### config.mk
export PLATFORM = ihp-sg13g2
export DESIGN_NAME = uart_tx_fifo_flat
export DESIGN_NICKNAME = d
export VERILOG_FILES = /design/src/rtl/uart_tx_fifo_if.sv /design/src/rtl/uart_tx_fifo.sv /design/src/flat_wrapper.sv
export SDC_FILE = /design/constraint.sdc
export NUM_CORES = 1
export LEC_CHECK = 0
export BUFFER_PORTS_ARGS = -buffer_cell sg13g2_buf_2
export CELL_PAD_IN_SITES_DETAIL_PLACEMENT = 1
export CELL_PAD_IN_SITES_GLOBAL_PLACEMENT = 1
export CORE_UTILIZATION = 47
export CTS_CLUSTER_SIZE = 6
export DETAILED_ROUTE_END_ITERATION = 10
export PLACE_DENSITY_LB_ADDON = 0.1
export SLEW_MARGIN = 20
export SYNTH_ARGS = -nofsm -noshare
export SYNTH_HDL_FRONTEND = slang
export SYNTH_SLANG_ARGS = --single-unit
### constraint.sdc
create_clock -name clk -period 1.2 [get_ports clk]
set_clock_uncertainty 0.05 [all_clocks]
set_input_delay 0.24 -clock clk [delete_from_list [all_inputs] [get_ports clk]]
set_output_delay 0.24 -clock clk [all_outputs]
set_load 0.01 [all_outputs]
### src/rtl/uart_tx_fifo_if.sv
// uart_tx_fifo_if -- valid/ready write port of the buffered UART transmitter.
//
//   i_data   producer -> TX   word to transmit
//   i_valid  producer -> TX   i_data valid this cycle
//   o_ready  TX -> producer   FIFO can accept; a write happens on i_valid & o_ready
//
// Modports: master (producer side), slave (transmitter side).
interface uart_tx_fifo_if #(
   parameter int DATA_BITS = 16
);
   logic [DATA_BITS-1:0] i_data;
   logic                 i_valid;
   logic                 o_ready;

   modport master (output i_data, output i_valid, input o_ready);
   modport slave  (input i_data, input i_valid, output o_ready);
endinterface

### src/rtl/uart_tx_fifo.sv
// uart_tx_fifo -- parametrised serial transmitter with a FIFO_DEPTH-word buffer.
// Frames go out LSB-first: start(0), DATA_BITS payload bits, optional parity,
// STOP_BITS stop bits(1). Frames run back-to-back while the FIFO holds words.
//
// Ports:
//   clk           system clock
//   rst_n         asynchronous active-low reset (aborts any frame, empties FIFO)
//   bus           uart_tx_fifo_if.slave: i_data / i_valid / o_ready write port
//   s_out         serial line, idle high, registered
//   o_busy        high while a frame is on the line
//   o_fifo_count  words currently buffered
//
// Optional feature: define UART_TX_PARITY_EN to insert a parity bit after the
// payload (even parity when PARITY_ODD=0, odd when PARITY_ODD=1).
module uart_tx_fifo #(
   parameter int CLKS_PER_BIT = 5,
   parameter int DATA_BITS    = 16,
   parameter int STOP_BITS    = 1,
   parameter int FIFO_DEPTH   = 4,
   parameter int PARITY_ODD   = 0
) (
   input  logic                          clk,
   input  logic                          rst_n,
   uart_tx_fifo_if.slave                 bus,
   output logic                          s_out,
   output logic                          o_busy,
   output logic [$clog2(FIFO_DEPTH):0]   o_fifo_count
);

   localparam int PTR_W  = $clog2(FIFO_DEPTH);
   localparam int CNT_W  = PTR_W + 1;
   localparam int TICK_W = $clog2(CLKS_PER_BIT);
   localparam int IDX_W  = $clog2(DATA_BITS);

   localparam logic [CNT_W-1:0]  DEPTH_C   = CNT_W'(FIFO_DEPTH);
   localparam logic [TICK_W-1:0] TICK_LAST = TICK_W'(CLKS_PER_BIT - 1);
   localparam logic [IDX_W-1:0]  IDX_LAST  = IDX_W'(DATA_BITS - 1);
   localparam logic [0:0]        STOP_LAST = 1'(STOP_BITS - 1);

   localparam logic [2:0] ST_IDLE   = 3'd0;
   localparam logic [2:0] ST_START  = 3'd1;
   localparam logic [2:0] ST_DATA   = 3'd2;
`ifdef UART_TX_PARITY_EN
   localparam logic [2:0] ST_PARITY = 3'd3;
`endif
   localparam logic [2:0] ST_STOP   = 3'd4;

   // Elaboration-time parameter legality checks.
   if (CLKS_PER_BIT < 2) begin : g_bad_cpb
      $error("uart_tx_fifo: CLKS_PER_BIT must be >= 2");
   end
   if (DATA_BITS < 5 || DATA_BITS > 16) begin : g_bad_db
      $error("uart_tx_fifo: DATA_BITS must be 5..16");
   end
   if (STOP_BITS < 1 || STOP_BITS > 2) begin : g_bad_sb
      $error("uart_tx_fifo: STOP_BITS must be 1 or 2");
   end
   if (FIFO_DEPTH < 2 || FIFO_DEPTH > 16 || (FIFO_DEPTH & (FIFO_DEPTH - 1)) != 0) begin : g_bad_depth
      $error("uart_tx_fifo: FIFO_DEPTH must be a power of two in 2..16");
   end
   if (PARITY_ODD != 0 && PARITY_ODD != 1) begin : g_bad_par
      $error("uart_tx_fifo: PARITY_ODD must be 0 or 1");
   end

   logic [DATA_BITS-1:0] mem [FIFO_DEPTH];
   logic [PTR_W-1:0]     wr_ptr;
   logic [PTR_W-1:0]     rd_ptr;
   logic [CNT_W-1:0]     count;

   logic [2:0]           state;
   logic [TICK_W-1:0]    tick;
   logic [IDX_W-1:0]     bit_idx;
   logic [0:0]           stop_idx;
   logic [DATA_BITS-1:0] shreg;
`ifdef UART_TX_PARITY_EN
   logic                 parity_bit;
`endif

   logic push;
   logic pop;
   logic bit_end;

   // Held low during reset so producers never write into a FIFO being cleared.
   assign bus.o_ready  = rst_n & (count < DEPTH_C);
   assign push         = bus.i_valid & bus.o_ready;
   assign bit_end      = (tick == TICK_LAST);
   assign o_busy       = (state != ST_IDLE);
   assign o_fifo_count = count;

   // Pop either from IDLE, or on the last cycle of the last stop bit so the
   // next start bit follows with no idle gap.
   always_comb begin
      pop = 1'b0;
      if (count != '0) begin
         if (state == ST_IDLE) begin
            pop = 1'b1;
         end else if (state == ST_STOP && bit_end && stop_idx == STOP_LAST) begin
            pop = 1'b1;
         end
      end
   end

   always_ff @(posedge clk) begin
      if (push) begin
         mem[wr_ptr] <= bus.i_data;
      end
   end

   always_ff @(posedge clk or negedge rst_n) begin
      if (!rst_n) begin
         wr_ptr <= '0;
         rd_ptr <= '0;
         count  <= '0;
      end else begin
         if (push) begin
            wr_ptr <= wr_ptr + 1'b1;
         end
         if (pop) begin
            rd_ptr <= rd_ptr + 1'b1;
         end
         case ({push, pop})
            2'b10:   count <= count + 1'b1;
            2'b01:   count <= count - 1'b1;
            default: count <= count;
         endcase
      end
   end

   always_ff @(posedge clk or negedge rst_n) begin
      if (!rst_n) begin
         state    <= ST_IDLE;
         tick     <= '0;
         bit_idx  <= '0;
         stop_idx <= '0;
         shreg    <= '0;
         s_out    <= 1'b1;
`ifdef UART_TX_PARITY_EN
         parity_bit <= 1'b0;
`endif
      end else begin
         if (state == ST_IDLE || bit_end) begin
            tick <= '0;
         end else begin
            tick <= tick + 1'b1;
         end

         if (pop) begin
            // Payload is captured here; later i_data changes cannot reach the line.
            shreg <= mem[rd_ptr];
`ifdef UART_TX_PARITY_EN
            parity_bit <= (^mem[rd_ptr]) ^ 1'(PARITY_ODD);
`endif
            state <= ST_START;
            s_out <= 1'b0;
         end else begin
            case (state)
               ST_IDLE: begin
                  s_out <= 1'b1;
               end
               ST_START: begin
                  if (bit_end) begin
                     state   <= ST_DATA;
                     bit_idx <= '0;
                     s_out   <= shreg[0];
                     shreg   <= shreg >> 1;
                  end
               end
               ST_DATA: begin
                  if (bit_end) begin
                     if (bit_idx == IDX_LAST) begin
`ifdef UART_TX_PARITY_EN
                        state <= ST_PARITY;
                        s_out <= parity_bit;
`else
                        state    <= ST_STOP;
                        stop_idx <= '0;
                        s_out    <= 1'b1;
`endif
                     end else begin
                        bit_idx <= bit_idx + 1'b1;
                        s_out   <= shreg[0];
                        shreg   <= shreg >> 1;
                     end
                  end
               end
`ifdef UART_TX_PARITY_EN
               ST_PARITY: begin
                  if (bit_end) begin
                     state    <= ST_STOP;
                     stop_idx <= '0;
                     s_out    <= 1'b1;
                  end
               end
`endif
               ST_STOP: begin
                  if (bit_end) begin
                     if (stop_idx == STOP_LAST) begin
                        state <= ST_IDLE;
                        s_out <= 1'b1;
                     end else begin
                        stop_idx <= stop_idx + 1'b1;
                     end
                  end
               end
               default: begin
                  state <= ST_IDLE;
                  s_out <= 1'b1;
               end
            endcase
         end
      end
   end

endmodule

### src/flat_wrapper.sv
// flat-port wrapper written by rule: the top's interface ports become plain ports
module uart_tx_fifo_flat 
#(
   parameter int CLKS_PER_BIT = 5,
   parameter int DATA_BITS    = 16,
   parameter int STOP_BITS    = 1,
   parameter int FIFO_DEPTH   = 4,
   parameter int PARITY_ODD   = 0
)
  (clk, rst_n, s_out, o_busy, o_fifo_count, bus_i_data, bus_i_valid, bus_o_ready);
  uart_tx_fifo_if #(.DATA_BITS(DATA_BITS)) bus_i ();
  input  logic clk;
  input  logic rst_n;
  output logic s_out;
  output logic o_busy;
  output logic [$clog2(FIFO_DEPTH):0] o_fifo_count;
  input wire logic [$bits(bus_i.i_data)-1:0] bus_i_data;
  input wire logic [$bits(bus_i.i_valid)-1:0] bus_i_valid;
  output wire logic [$bits(bus_i.o_ready)-1:0] bus_o_ready;
  assign bus_i.i_data = bus_i_data;
  assign bus_i.i_valid = bus_i_valid;
  assign bus_o_ready = bus_i.o_ready;
  uart_tx_fifo #(.CLKS_PER_BIT(CLKS_PER_BIT), .DATA_BITS(DATA_BITS), .STOP_BITS(STOP_BITS), .FIFO_DEPTH(FIFO_DEPTH), .PARITY_ODD(PARITY_ODD)) u_core (.clk(clk), .rst_n(rst_n), .bus(bus_i), .s_out(s_out), .o_busy(o_busy), .o_fifo_count(o_fifo_count));
endmodule
### ihp-sg13g2_excerpts/config.mk
# From ihp-sg13g2/config.mk (excerpt)
# A value set with ?= is a default, which the design's own settings replace.
export DONT_USE_CELLS += \
sg13g2_lgcp_1 \
sg13g2_sighold \
sg13g2_slgcp_1 \
sg13g2_dfrbp_2
export CORE_MARGIN ?= 17.5
export PLACE_DENSITY ?= 0.65
export MIN_ROUTING_LAYER    ?= Metal2
export MAX_ROUTING_LAYER    ?= Metal5
### ihp-sg13g2_excerpts/tech.lef
# From ihp-sg13g2/lef/sg13g2_tech.lef (excerpt)
LAYER Metal2
  TYPE ROUTING ;
  DIRECTION VERTICAL ;
  PITCH 0.48 ;
  WIDTH 0.20 ;
END Metal2
LAYER Metal3
  TYPE ROUTING ;
  DIRECTION HORIZONTAL ;
  PITCH 0.42 ;
  WIDTH 0.20 ;
END Metal3
LAYER Metal4
  TYPE ROUTING ;
  DIRECTION VERTICAL ;
  PITCH 0.48 ;
  WIDTH 0.20 ;
END Metal4
LAYER Metal5
  TYPE ROUTING ;
  DIRECTION HORIZONTAL ;
  PITCH 0.42 ;
  WIDTH 0.20 ;
END Metal5
# From ihp-sg13g2/lef/sg13g2_stdcell.lef (excerpt)
SITE CoreSite
  CLASS CORE ;
  SIZE 0.48 BY 3.78 ;
END CoreSite
### ihp-sg13g2_excerpts/setRC.tcl
# From ihp-sg13g2/setRC.tcl (excerpt)
# Resistance in kohm and capacitance in pF, per um of wire. Final timing uses extracted values instead.
set_layer_rc -layer Metal2 -resistance 2.53519E-03 -capacitance 1.69121E-04
set_layer_rc -layer Metal3 -resistance 1.54329E-03 -capacitance 1.82832E-04
set_layer_rc -layer Metal4 -resistance 6.31424E-04 -capacitance 1.66454E-04
set_layer_rc -layer Metal5 -resistance 6.84051E-04 -capacitance 8.57431E-05
set_wire_rc -signal -resistance 2.07259E-03 -capacitance 1.73072E-04
set_wire_rc -clock -resistance 2.48603E-03 -capacitance 1.44812E-04
### ihp-sg13g2_excerpts/cells.lib
/* Parts of the Liberty data used for synthesis and timing (excerpt, values as in the source).
   Cells: for some kinds of gate, the type with the most instances after synthesis. Some cells of
   the worst setup path after layout are included. Delay tables are given for some arcs of that
   path. Further tables are examples, with their first few index points only. Other cells,
   attributes and tables are omitted. */
/* ihp-sg13g2/lib/sg13g2_stdcell_typ_1p20V_25C.lib */
library (sg13g2_stdcell_typ_1p20V_25C) {
  delay_model : table_lookup;
  capacitive_load_unit (1,pf);
  leakage_power_unit : "1pW";
  time_unit : "1ns";
  voltage_unit : "1V";
  nom_temperature : 25;
  nom_voltage : 1.2;
  operating_conditions (sg13g2_stdcell_typ_1p20V_25C) {
    process : 1;
    temperature : 25;
    voltage : 1.2;
  }
  lu_table_template (TIMING_DELAY_7x7ds1) {
    variable_1 : input_net_transition;
    variable_2 : total_output_net_capacitance;
  }
  power_lut_template (passive_POWER_7x1ds1) {
    variable_1 : input_transition_time;
  }
  cell (sg13g2_buf_8) {
    area : 23.5872;
    cell_leakage_power : 692.69;
    pin (X) {
      direction : "output";
      function : "A";
    }
    pin (A) {
      direction : "input";
      capacitance : 0.00856578;
    }
  }
  cell (sg13g2_dfrbpq_1) {
    area : 48.9888;
    cell_leakage_power : 510.516;
    pin (Q) {
      direction : "output";
      function : "IQ";
    }
    pin (CLK) {
      direction : "input";
      capacitance : 0.00276968;
      internal_power () {
        rise_power (passive_POWER_7x1ds1) {
          index_1 ("0.0186, 0.0966, 0.174");
          values ( \
            "0.0110468, 0.0106605, 0.0106869" \
          );
        }
      }
    }
    pin (D) {
      direction : "input";
      capacitance : 0.00141962;
    }
    pin (RESET_B) {
      direction : "input";
      capacitance : 0.00508666;
    }
    ff (IQ,IQN) {
      clear : "RESET_B'";
      clocked_on : "CLK";
      next_state : "D";
    }
  }
  cell (sg13g2_dfrbpq_2) {
    area : 50.8032;
    pin (Q) {
      direction : "output";
      function : "IQ";
      timing () {
        related_pin : "CLK";
        timing_sense : non_unate;
        timing_type : rising_edge;
        cell_fall (TIMING_DELAY_7x7ds1) {
          index_1 ("0.0186, 0.0966, 0.174, 0.3294, 0.6408, 1.263, 2.5074");
          index_2 ("0.001, 0.0468, 0.078, 0.1296, 0.216, 0.36, 0.6");
          values ( \
            "0.166796, 0.229169, 0.264228, 0.321604, 0.417295, 0.576601, 0.841756", \
            "0.204373, 0.266674, 0.301771, 0.359087, 0.454836, 0.614001, 0.879566", \
            "0.229688, 0.291984, 0.327085, 0.384473, 0.480137, 0.639458, 0.904642", \
            "0.266348, 0.328652, 0.363775, 0.42114, 0.516847, 0.676008, 0.941281", \
            "0.317347, 0.379652, 0.414753, 0.472102, 0.567793, 0.727, 0.992259", \
            "0.386113, 0.448498, 0.483598, 0.540978, 0.636648, 0.795895, 1.06114", \
            "0.47277, 0.535037, 0.570129, 0.627507, 0.723248, 0.882508, 1.14765" \
          );
        }
      }
    }
    pin (CLK) {
      direction : "input";
      capacitance : 0.00277906;
    }
    pin (D) {
      direction : "input";
      capacitance : 0.00142328;
    }
    pin (RESET_B) {
      direction : "input";
      capacitance : 0.00513072;
    }
    ff (IQ,IQN) {
      clear : "RESET_B'";
      clocked_on : "CLK";
      next_state : "D";
    }
  }
  cell (sg13g2_inv_1) {
    area : 5.4432;
    pin (Y) {
      direction : "output";
      function : "!(A)";
      timing () {
        related_pin : "A";
        timing_sense : negative_unate;
        timing_type : combinational;
        cell_fall (TIMING_DELAY_7x7ds1) {
          index_1 ("0.0186, 0.0966, 0.174, 0.3294, 0.6408, 1.263, 2.5074");
          index_2 ("0.001, 0.0234, 0.039, 0.0648, 0.108, 0.18, 0.3");
          values ( \
            "0.0198838, 0.0721482, 0.106608, 0.163526, 0.258838, 0.417664, 0.68239", \
            "0.0396842, 0.11785, 0.155482, 0.21366, 0.309006, 0.467732, 0.732414", \
            "0.0504068, 0.151895, 0.196172, 0.259858, 0.357974, 0.517016, 0.781368", \
            "0.0639681, 0.20284, 0.259958, 0.33725, 0.447722, 0.613551, 0.87889", \
            "0.0825663, 0.278092, 0.355484, 0.457674, 0.59548, 0.788178, 1.07181", \
            "0.10692, 0.382434, 0.493138, 0.633677, 0.820791, 1.06594, 1.40599", \
            "0.138582, 0.518518, 0.678865, 0.883179, 1.1421, 1.4823, 1.92415" \
          );
        }
      }
    }
    pin (A) {
      direction : "input";
      capacitance : 0.00286745;
    }
  }
  cell (sg13g2_mux2_1) {
    area : 18.144;
    cell_leakage_power : 246.339;
    pin (X) {
      direction : "output";
      function : "(!S*A0)+(S*A1)";
    }
    pin (A0) {
      direction : "input";
      capacitance : 0.00278055;
    }
    pin (A1) {
      direction : "input";
      capacitance : 0.00288461;
    }
    pin (S) {
      direction : "input";
      capacitance : 0.00505031;
    }
  }
  cell (sg13g2_nand2_1) {
    area : 7.2576;
    cell_leakage_power : 81.2456;
    pin (Y) {
      direction : "output";
      function : "!(A*B)";
    }
    pin (A) {
      direction : "input";
      capacitance : 0.00288593;
    }
    pin (B) {
      direction : "input";
      capacitance : 0.00297812;
    }
  }
  cell (sg13g2_xnor2_1) {
    area : 14.5152;
    cell_leakage_power : 194.767;
    pin (Y) {
      direction : "output";
      function : "!(A^B)";
    }
    pin (A) {
      direction : "input";
      capacitance : 0.00562179;
    }
    pin (B) {
      direction : "input";
      capacitance : 0.00508831;
    }
  }
}
After elaboration in Yosys (flattened, before gate mapping)
Memory sizes are Yosys's and may differ from the RTL's.
Index checks and enable logic that the tools add are counted.
W data, S select, Z words.
{"block": "classes", "add_sub_neg": 7, "order_cmp": 1, "n_eq_ne": 19, "muxes": 35, "bitwise_logic": 4, "n_reduce_logical": 15}
{"operator": "$mux W16", "count": 4}
{"operator": "$pmux W16 S2", "count": 1}
{"operator": "$mux W3", "count": 7}
{"operator": "$mux W1", "count": 15}
{"operator": "$mux W4", "count": 3}
{"operator": "$ne A3 B1 Y1 const B", "count": 4}
{"operator": "$pmux W3 S4", "count": 1}
{"operator": "$ne A2 B1 Y1 const B", "count": 5}
{"operator": "$reduce_and A5 Y1", "count": 2}
{"operator": "$reduce_bool A3 Y1", "count": 3}
{"operator": "$pmux W4 S2", "count": 1}
{"operator": "$reduce_and A4 Y1", "count": 2}
{"operator": "$add A3 B1 Y3 const B", "count": 2}
{"operator": "$eq A3 B3 Y1 const B", "count": 2}
{"operator": "$pmux W3 S2", "count": 1}
{"operator": "$reduce_and A6 Y1", "count": 1}
{"operator": "$reduce_bool A2 Y1", "count": 3}
{"operator": "$add A2 B1 Y2 const B", "count": 2}
{"operator": "$add A4 B1 Y4 const B", "count": 1}
{"operator": "$eq A4 B4 Y1 const B", "count": 1}
{"operator": "$eq A3 B1 Y1 const B", "count": 1}
{"operator": "$eq A3 B2 Y1 const B", "count": 1}
{"operator": "$logic_not A3 Y1", "count": 1}
{"operator": "$lt A3 B3 Y1 const B", "count": 1}
{"operator": "other kinds (13)", "count": 16}
{"block": "word_totals", "ff_bits": 35, "mem_bits_rw": 64, "in_bits": 19, "out_inout_bits": 6, "elab_cells": 91, "memories": 1}
{"memory": "u_core.mem", "words": 4, "width": 16, "rd": 1, "rd_ports_with_merged_regs": 0, "wr": 1, "line": "uart_tx_fifo.sv:65", "source": "logic [DATA_BITS-1:0] mem [FIFO_DEPTH];"}

Logic depth before layout (Yosys ltp)
{"block": "logic_depth", "ltp_word": 8, "ltp_mapped": 8, "ltp_nobuf": 5}

Worst setup path after synthesis
No wires, ideal clock.
{"block": "synth_path", "path_kind": "in2reg", "from": "input port rst_n", "to": "memory u_core.mem[3][10]", "setup_time_ps": 122, "arrival_time_ps": 1100, "required_time_ps": 1028, "setup_slack_ps": -71, "cell_stages": 7, "n_path_buf": 2, "cell_sequence": "nor2b_1 > and2_1 > nand2_1 > nor2_1 > buf_2 > buf_8 > mux2_1"}
{"block": "synth_between", "elab_chain_cells": 4}
{"item": "start: declaration", "line": "flat_wrapper.sv:13", "source": "input logic rst_n;"}
{"item": "$and A1 B1 Y1", "line": "uart_tx_fifo.sv:84", "source": "assign bus.o_ready = rst_n & (count < DEPTH_C);"}
{"item": "$and A1 B1 Y1", "line": "uart_tx_fifo.sv:85", "source": "assign push = bus.i_valid & bus.o_ready;"}
{"item": "$mux W1", "line": "uart_tx_fifo.sv:104", "source": "if (push) begin"}
{"item": "$mux W1 (implied by the code)", "line": "uart_tx_fifo.sv:105", "source": "mem[wr_ptr] <= bus.i_data;"}
{"item": "end: declaration", "line": "uart_tx_fifo.sv:65"}
Every way passes these cells.

Final worst setup path
{"block": "layout_path", "from": "register u_core.state[1]", "to": "output port o_busy"}
{"block": "layout_between", "elab_chain_cells": 1}
{"item": "start: declaration", "line": "uart_tx_fifo.sv:70", "source": "logic [2:0] state;"}
{"item": "start signal: assignment", "line": "uart_tx_fifo.sv:131", "source": "state <= ST_IDLE;"}
{"item": "start signal: assignment", "line": "uart_tx_fifo.sv:153", "source": "state <= ST_START;"}
{"item": "start signal: assignment", "line": "uart_tx_fifo.sv:162", "source": "state <= ST_DATA;"}
{"item": "$reduce_bool A3 Y1", "line": "uart_tx_fifo.sv:87", "source": "assign o_busy = (state != ST_IDLE);"}
{"item": "end: declaration", "line": "flat_wrapper.sv:15", "source": "output logic o_busy;"}
Every way passes these cells.

Use of the excerpt's cells after synthesis
{"cell_type": "dfrbpq_1", "count": 98, "area_um2": 4800.9}
{"cell_type": "mux2_1", "count": 93, "area_um2": 1687.4}
{"cell_type": "buf_8", "count": 13, "area_um2": 306.6}
{"cell_type": "nand2_1", "count": 11, "area_um2": 79.8}
{"cell_type": "xnor2_1", "count": 9, "area_um2": 130.6}
{"cell_type": "inv_1", "count": 6, "area_um2": 32.7}
{"cell_type": "other types (25)", "count": 93, "area_um2": 1382.5}
{"cell_type": "total", "count": 323, "area_um2": 8420.5}

Worst setup path after layout, arc by arc
Extracted parasitics: loads include the wires, and delays are computed at the effective capacitance, not at the whole load.
{"block": "layout_path_start", "path_kind": "reg2out", "launch_clock_arrival_ns": 0.3374}
{"cell_type": "dfrbpq_2", "pins": "CLK to Q", "edges": "rise to fall", "input_wire_delay_ns": 0.0000, "input_slew_ns": 0.0362, "load_cap_pF": 0.0181, "cell_delay_ns": 0.1984}
{"cell_type": "buf_8", "pins": "A to X", "edges": "fall to fall", "input_wire_delay_ns": 0.0003, "input_slew_ns": 0.0405, "load_cap_pF": 0.0315, "cell_delay_ns": 0.0842}
{"cell_type": "nor3_2", "pins": "B to Y", "edges": "fall to rise", "input_wire_delay_ns": 0.0003, "input_slew_ns": 0.0273, "load_cap_pF": 0.0159, "cell_delay_ns": 0.1341}
{"cell_type": "inv_1", "pins": "A to Y", "edges": "rise to fall", "input_wire_delay_ns": 0.0004, "input_slew_ns": 0.1321, "load_cap_pF": 0.0032, "cell_delay_ns": 0.0535}
{"cell_type": "buf_2", "pins": "A to X", "edges": "fall to fall", "input_wire_delay_ns": 0.0000, "input_slew_ns": 0.0361, "load_cap_pF": 0.0123, "cell_delay_ns": 0.0843}
{"block": "layout_capture", "arrival_time_ns": 0.8932, "required_time_ns": 0.9100, "setup_slack_ns": 0.0168}

==> impl_metrics.tcl <==
set metrics [dict create \
    synth_top_area_share 0.570 \
    fillers 1046 \
    worst_pin_slew_ns 0.225 \
    routed_wl_microns 12900 \
    grt_pass1_wl_microns 20700 \
    holdWs_ns 0.0646 \
    portBuffers 24 \
    well_tap_count 0 \
    antenna_found_initial 0 \
    wire_per_inst_microns 26.4 \
    power.leakage_uw 0.502 \
    ir_worst_vdd_uv 5710 \
    crit_buf_inv 3 \
    cts_root_buffer "buf_4" \
    synth_area_leaders "dfrbpq_1, mux2_1, mux4_1, buf_8, xnor2_1" \
    vias 2803 \
    maxCapViolCount 0 \
    timing.final.crit_period_ns 1.18 \
    clock_path_buffers 2 \
    yosysTopAreaCell "dfrbpq_1" \
    regArea_sq_um 4810 \
    drc 0 \
    hold_path.class "in -> reg" \
    crit_chain "buf_8 > nor3_2 > inv_1 > buf_2" \
    die-area_sq_um 28500 \
    cts_hold_buf 0 \
    gp_congestion 0.457 \
    drive_gt1_frac 0.191 \
    antennaDiodeCount 0 \
    hold_viol_final 0 \
    startpoint_type "flop" \
    synth_commonest_cells "dfrbpq_1, mux2_1, mux4_1" \
    syn_inst 323 \
    synth_flop_cell "dfrbpq_1" \
    ctsHtreeMaxLevel 4 \
    setup_viol 0 \
    final_util 0.564 \
    pwr_density_cell_nw_per_um2 655 \
    yosysSeqAreaShare 0.570 \
    first_pass_iters 4 \
    syn2layout_area_growth_pct 18.3 \
    via_per_inst 5.74 \
    grt_pass1_vias 3166 \
    clk_pin_slew_worst_paths_ns 0.04 \
    worst_setup_path_end_kind "primary output" \
    crit_type "reg -> out" \
    yosysMostFrequentCell "dfrbpq_1" \
    worst_path_max_delay_cell "dfrbpq_2" \
    grt_max_degree 17 \
    max_stage_delay_ns 0.20 \
    synth-seq-cells 98 \
    track_usage 0.0649 \
    crit_fanout 5 \
    antenna_left 0 \
    ys_warn_count 1 \
    multi_input_area_sq_um 3240 \
    violations "max-fanout violations" \
    gr-total-overflow 0 \
    max_freq_mhz 845 \
    cp.required_ns 0.91 \
    cts_inserted_buffers 17 \
    nNetsFinal 495 \
    dp_hpwl_microns 9490 \
    min_period_over_period 0.986 \
    maxSlewHeadroom 0.910 \
    io_pins 25 \
    rsz0062_at_grt "true" \
    final_max_slew_viol_count 0 \
    row_count 35 \
    avgSynthCellArea_sq_um 26.1 \
    clock_latency_ns 0.34 \
    die_y_microns 169 \
    yosysUniqueCellTypes 31 \
    initial_utilization 0.477 \
    critical-path-top-delay-family "buffers and inverters" \
    status "complete, but fails checks" \
    holdPathStages 2 \
    coreArea_sq_um 17700 \
    cp.arrival_ns 0.89 \
    first_iter_violations 92 \
    clock-sinks 98 \
    r2r_slack_ns 0.04 \
    reg2reg_depth 7 \
    drv_fanout 1 \
    die_w_microns 169 \
    cts_tree "done" \
    crit_cells 4 \
    syn_area_sq_um 8420 \
]
[layout by cell type, fill, tap and decap left out, types with 2 or more instances in the layout]
cell type  count
a21oi_1        7
a22oi_1        3
and2_1         3
buf_1         39
buf_2         39
buf_4          6
buf_8         24
dfrbpq_1      93
dfrbpq_2       5
inv_1         20
mux2_1        93
mux2_2         3
mux4_1        16
nand2_1        9
nand2_2        4
nand2b_1       4
nand3_1        3
nand4_1        4
nor2_1         6
nor2_2         2
nor2b_2        3
nor3_1         5
nor3_2         4
o21ai_1        9
or2_1          2
tiehi         64
xnor2_1        9
[routing by layer]
metal | track usage | vias to the layer above | wire length, microns
Metal2 | 0.164 | 1284 | 7180
Metal1 | - | 1515 | -
Metal5 | 0 | - | 0
Metal3 | 0.103 | 4 | 5700
Metal4 | 0 | 0 | 4
[timing repair]
item	4_1_cts	5_1_grt
setup buffers	2	7
endpoints found under the setup margin	22	79
pin swaps	1	3
gates resized for setup	8	15
[through the flow]
stage | setup WS, ns | TNS [ns] | instances | instance area [sq um] | power (uW)
after detailed placement | -0.145 | -6.35 | 448 | 9320 | 4690
after CTS | 0.00596 | 0 | 481 | 9850 | 6580
after floorplan | 0.00102 | 0 | 386 | 8890 | 4620
after global placement | -0.0865 | -3.44 | 448 | 9320 | 4690
after global routing | -0.0688 | -0.891 | 488 | 9960 | 6730
final | 0.0168 | 0 | 488 | 9960 | 6530
[state kept, by name (all words and copies together), names as in the netlist]
name / count
u_core.o_fifo_count: 3
u_core.wr_ptr: 2
u_core.s_out: 1
u_core.mem: 64
u_core.bit_idx: 4
u_core.state: 3
u_core.shreg: 16
u_core.tick: 3
u_core.rd_ptr: 2
[cells by family (layout without fill, tap and decap cells)]
logic type | after synthesis | after routing | share of synthesized area
buf+inv | 27 | 129 | 0.0496
xor+xnor | 9 | 9 | 0.0155
mux | 112 | 112 | 0.280
compound gates | 20 | 20 | 0.0226
flops | 98 | 98 | 0.570
simple gates | 56 | 56 | 0.0614
other cells | 1 | 64 | 0.000862
[cell type report]
class / instances / share of cell area
Inverter: 6 / 0.00328
Clock buffer: 17 / 0.0394
Multi-Input combinational cell: 197 / 0.325
Timing Repair Buffer: 92 / 0.0947
Sequential cell: 98 / 0.483
Tie cell: 64 / 0.0466
Clock inverter: 14 / 0.00765
[final timing paths]
path | endpoint | from
min in group asynchronous | u_core.wr_ptr[0] | rst_n
hold / removal | u_core.mem[1][1] | bus_i_data[1]
hold reg to reg | u_core.bit_idx[2] | u_core.bit_idx[2]
setup reg to reg | u_core.shreg[14] | u_core.tick[1]
setup / recovery | o_busy | u_core.state[1]
max in group asynchronous | u_core.shreg[12] | rst_n
[report_power, final]
part	internal (uW)	switching [uW]
sequential	4470	28.4
combinational	68.5	79.7
clock	1040	836
total	5580	944
(Power assumes the default switching activity.)
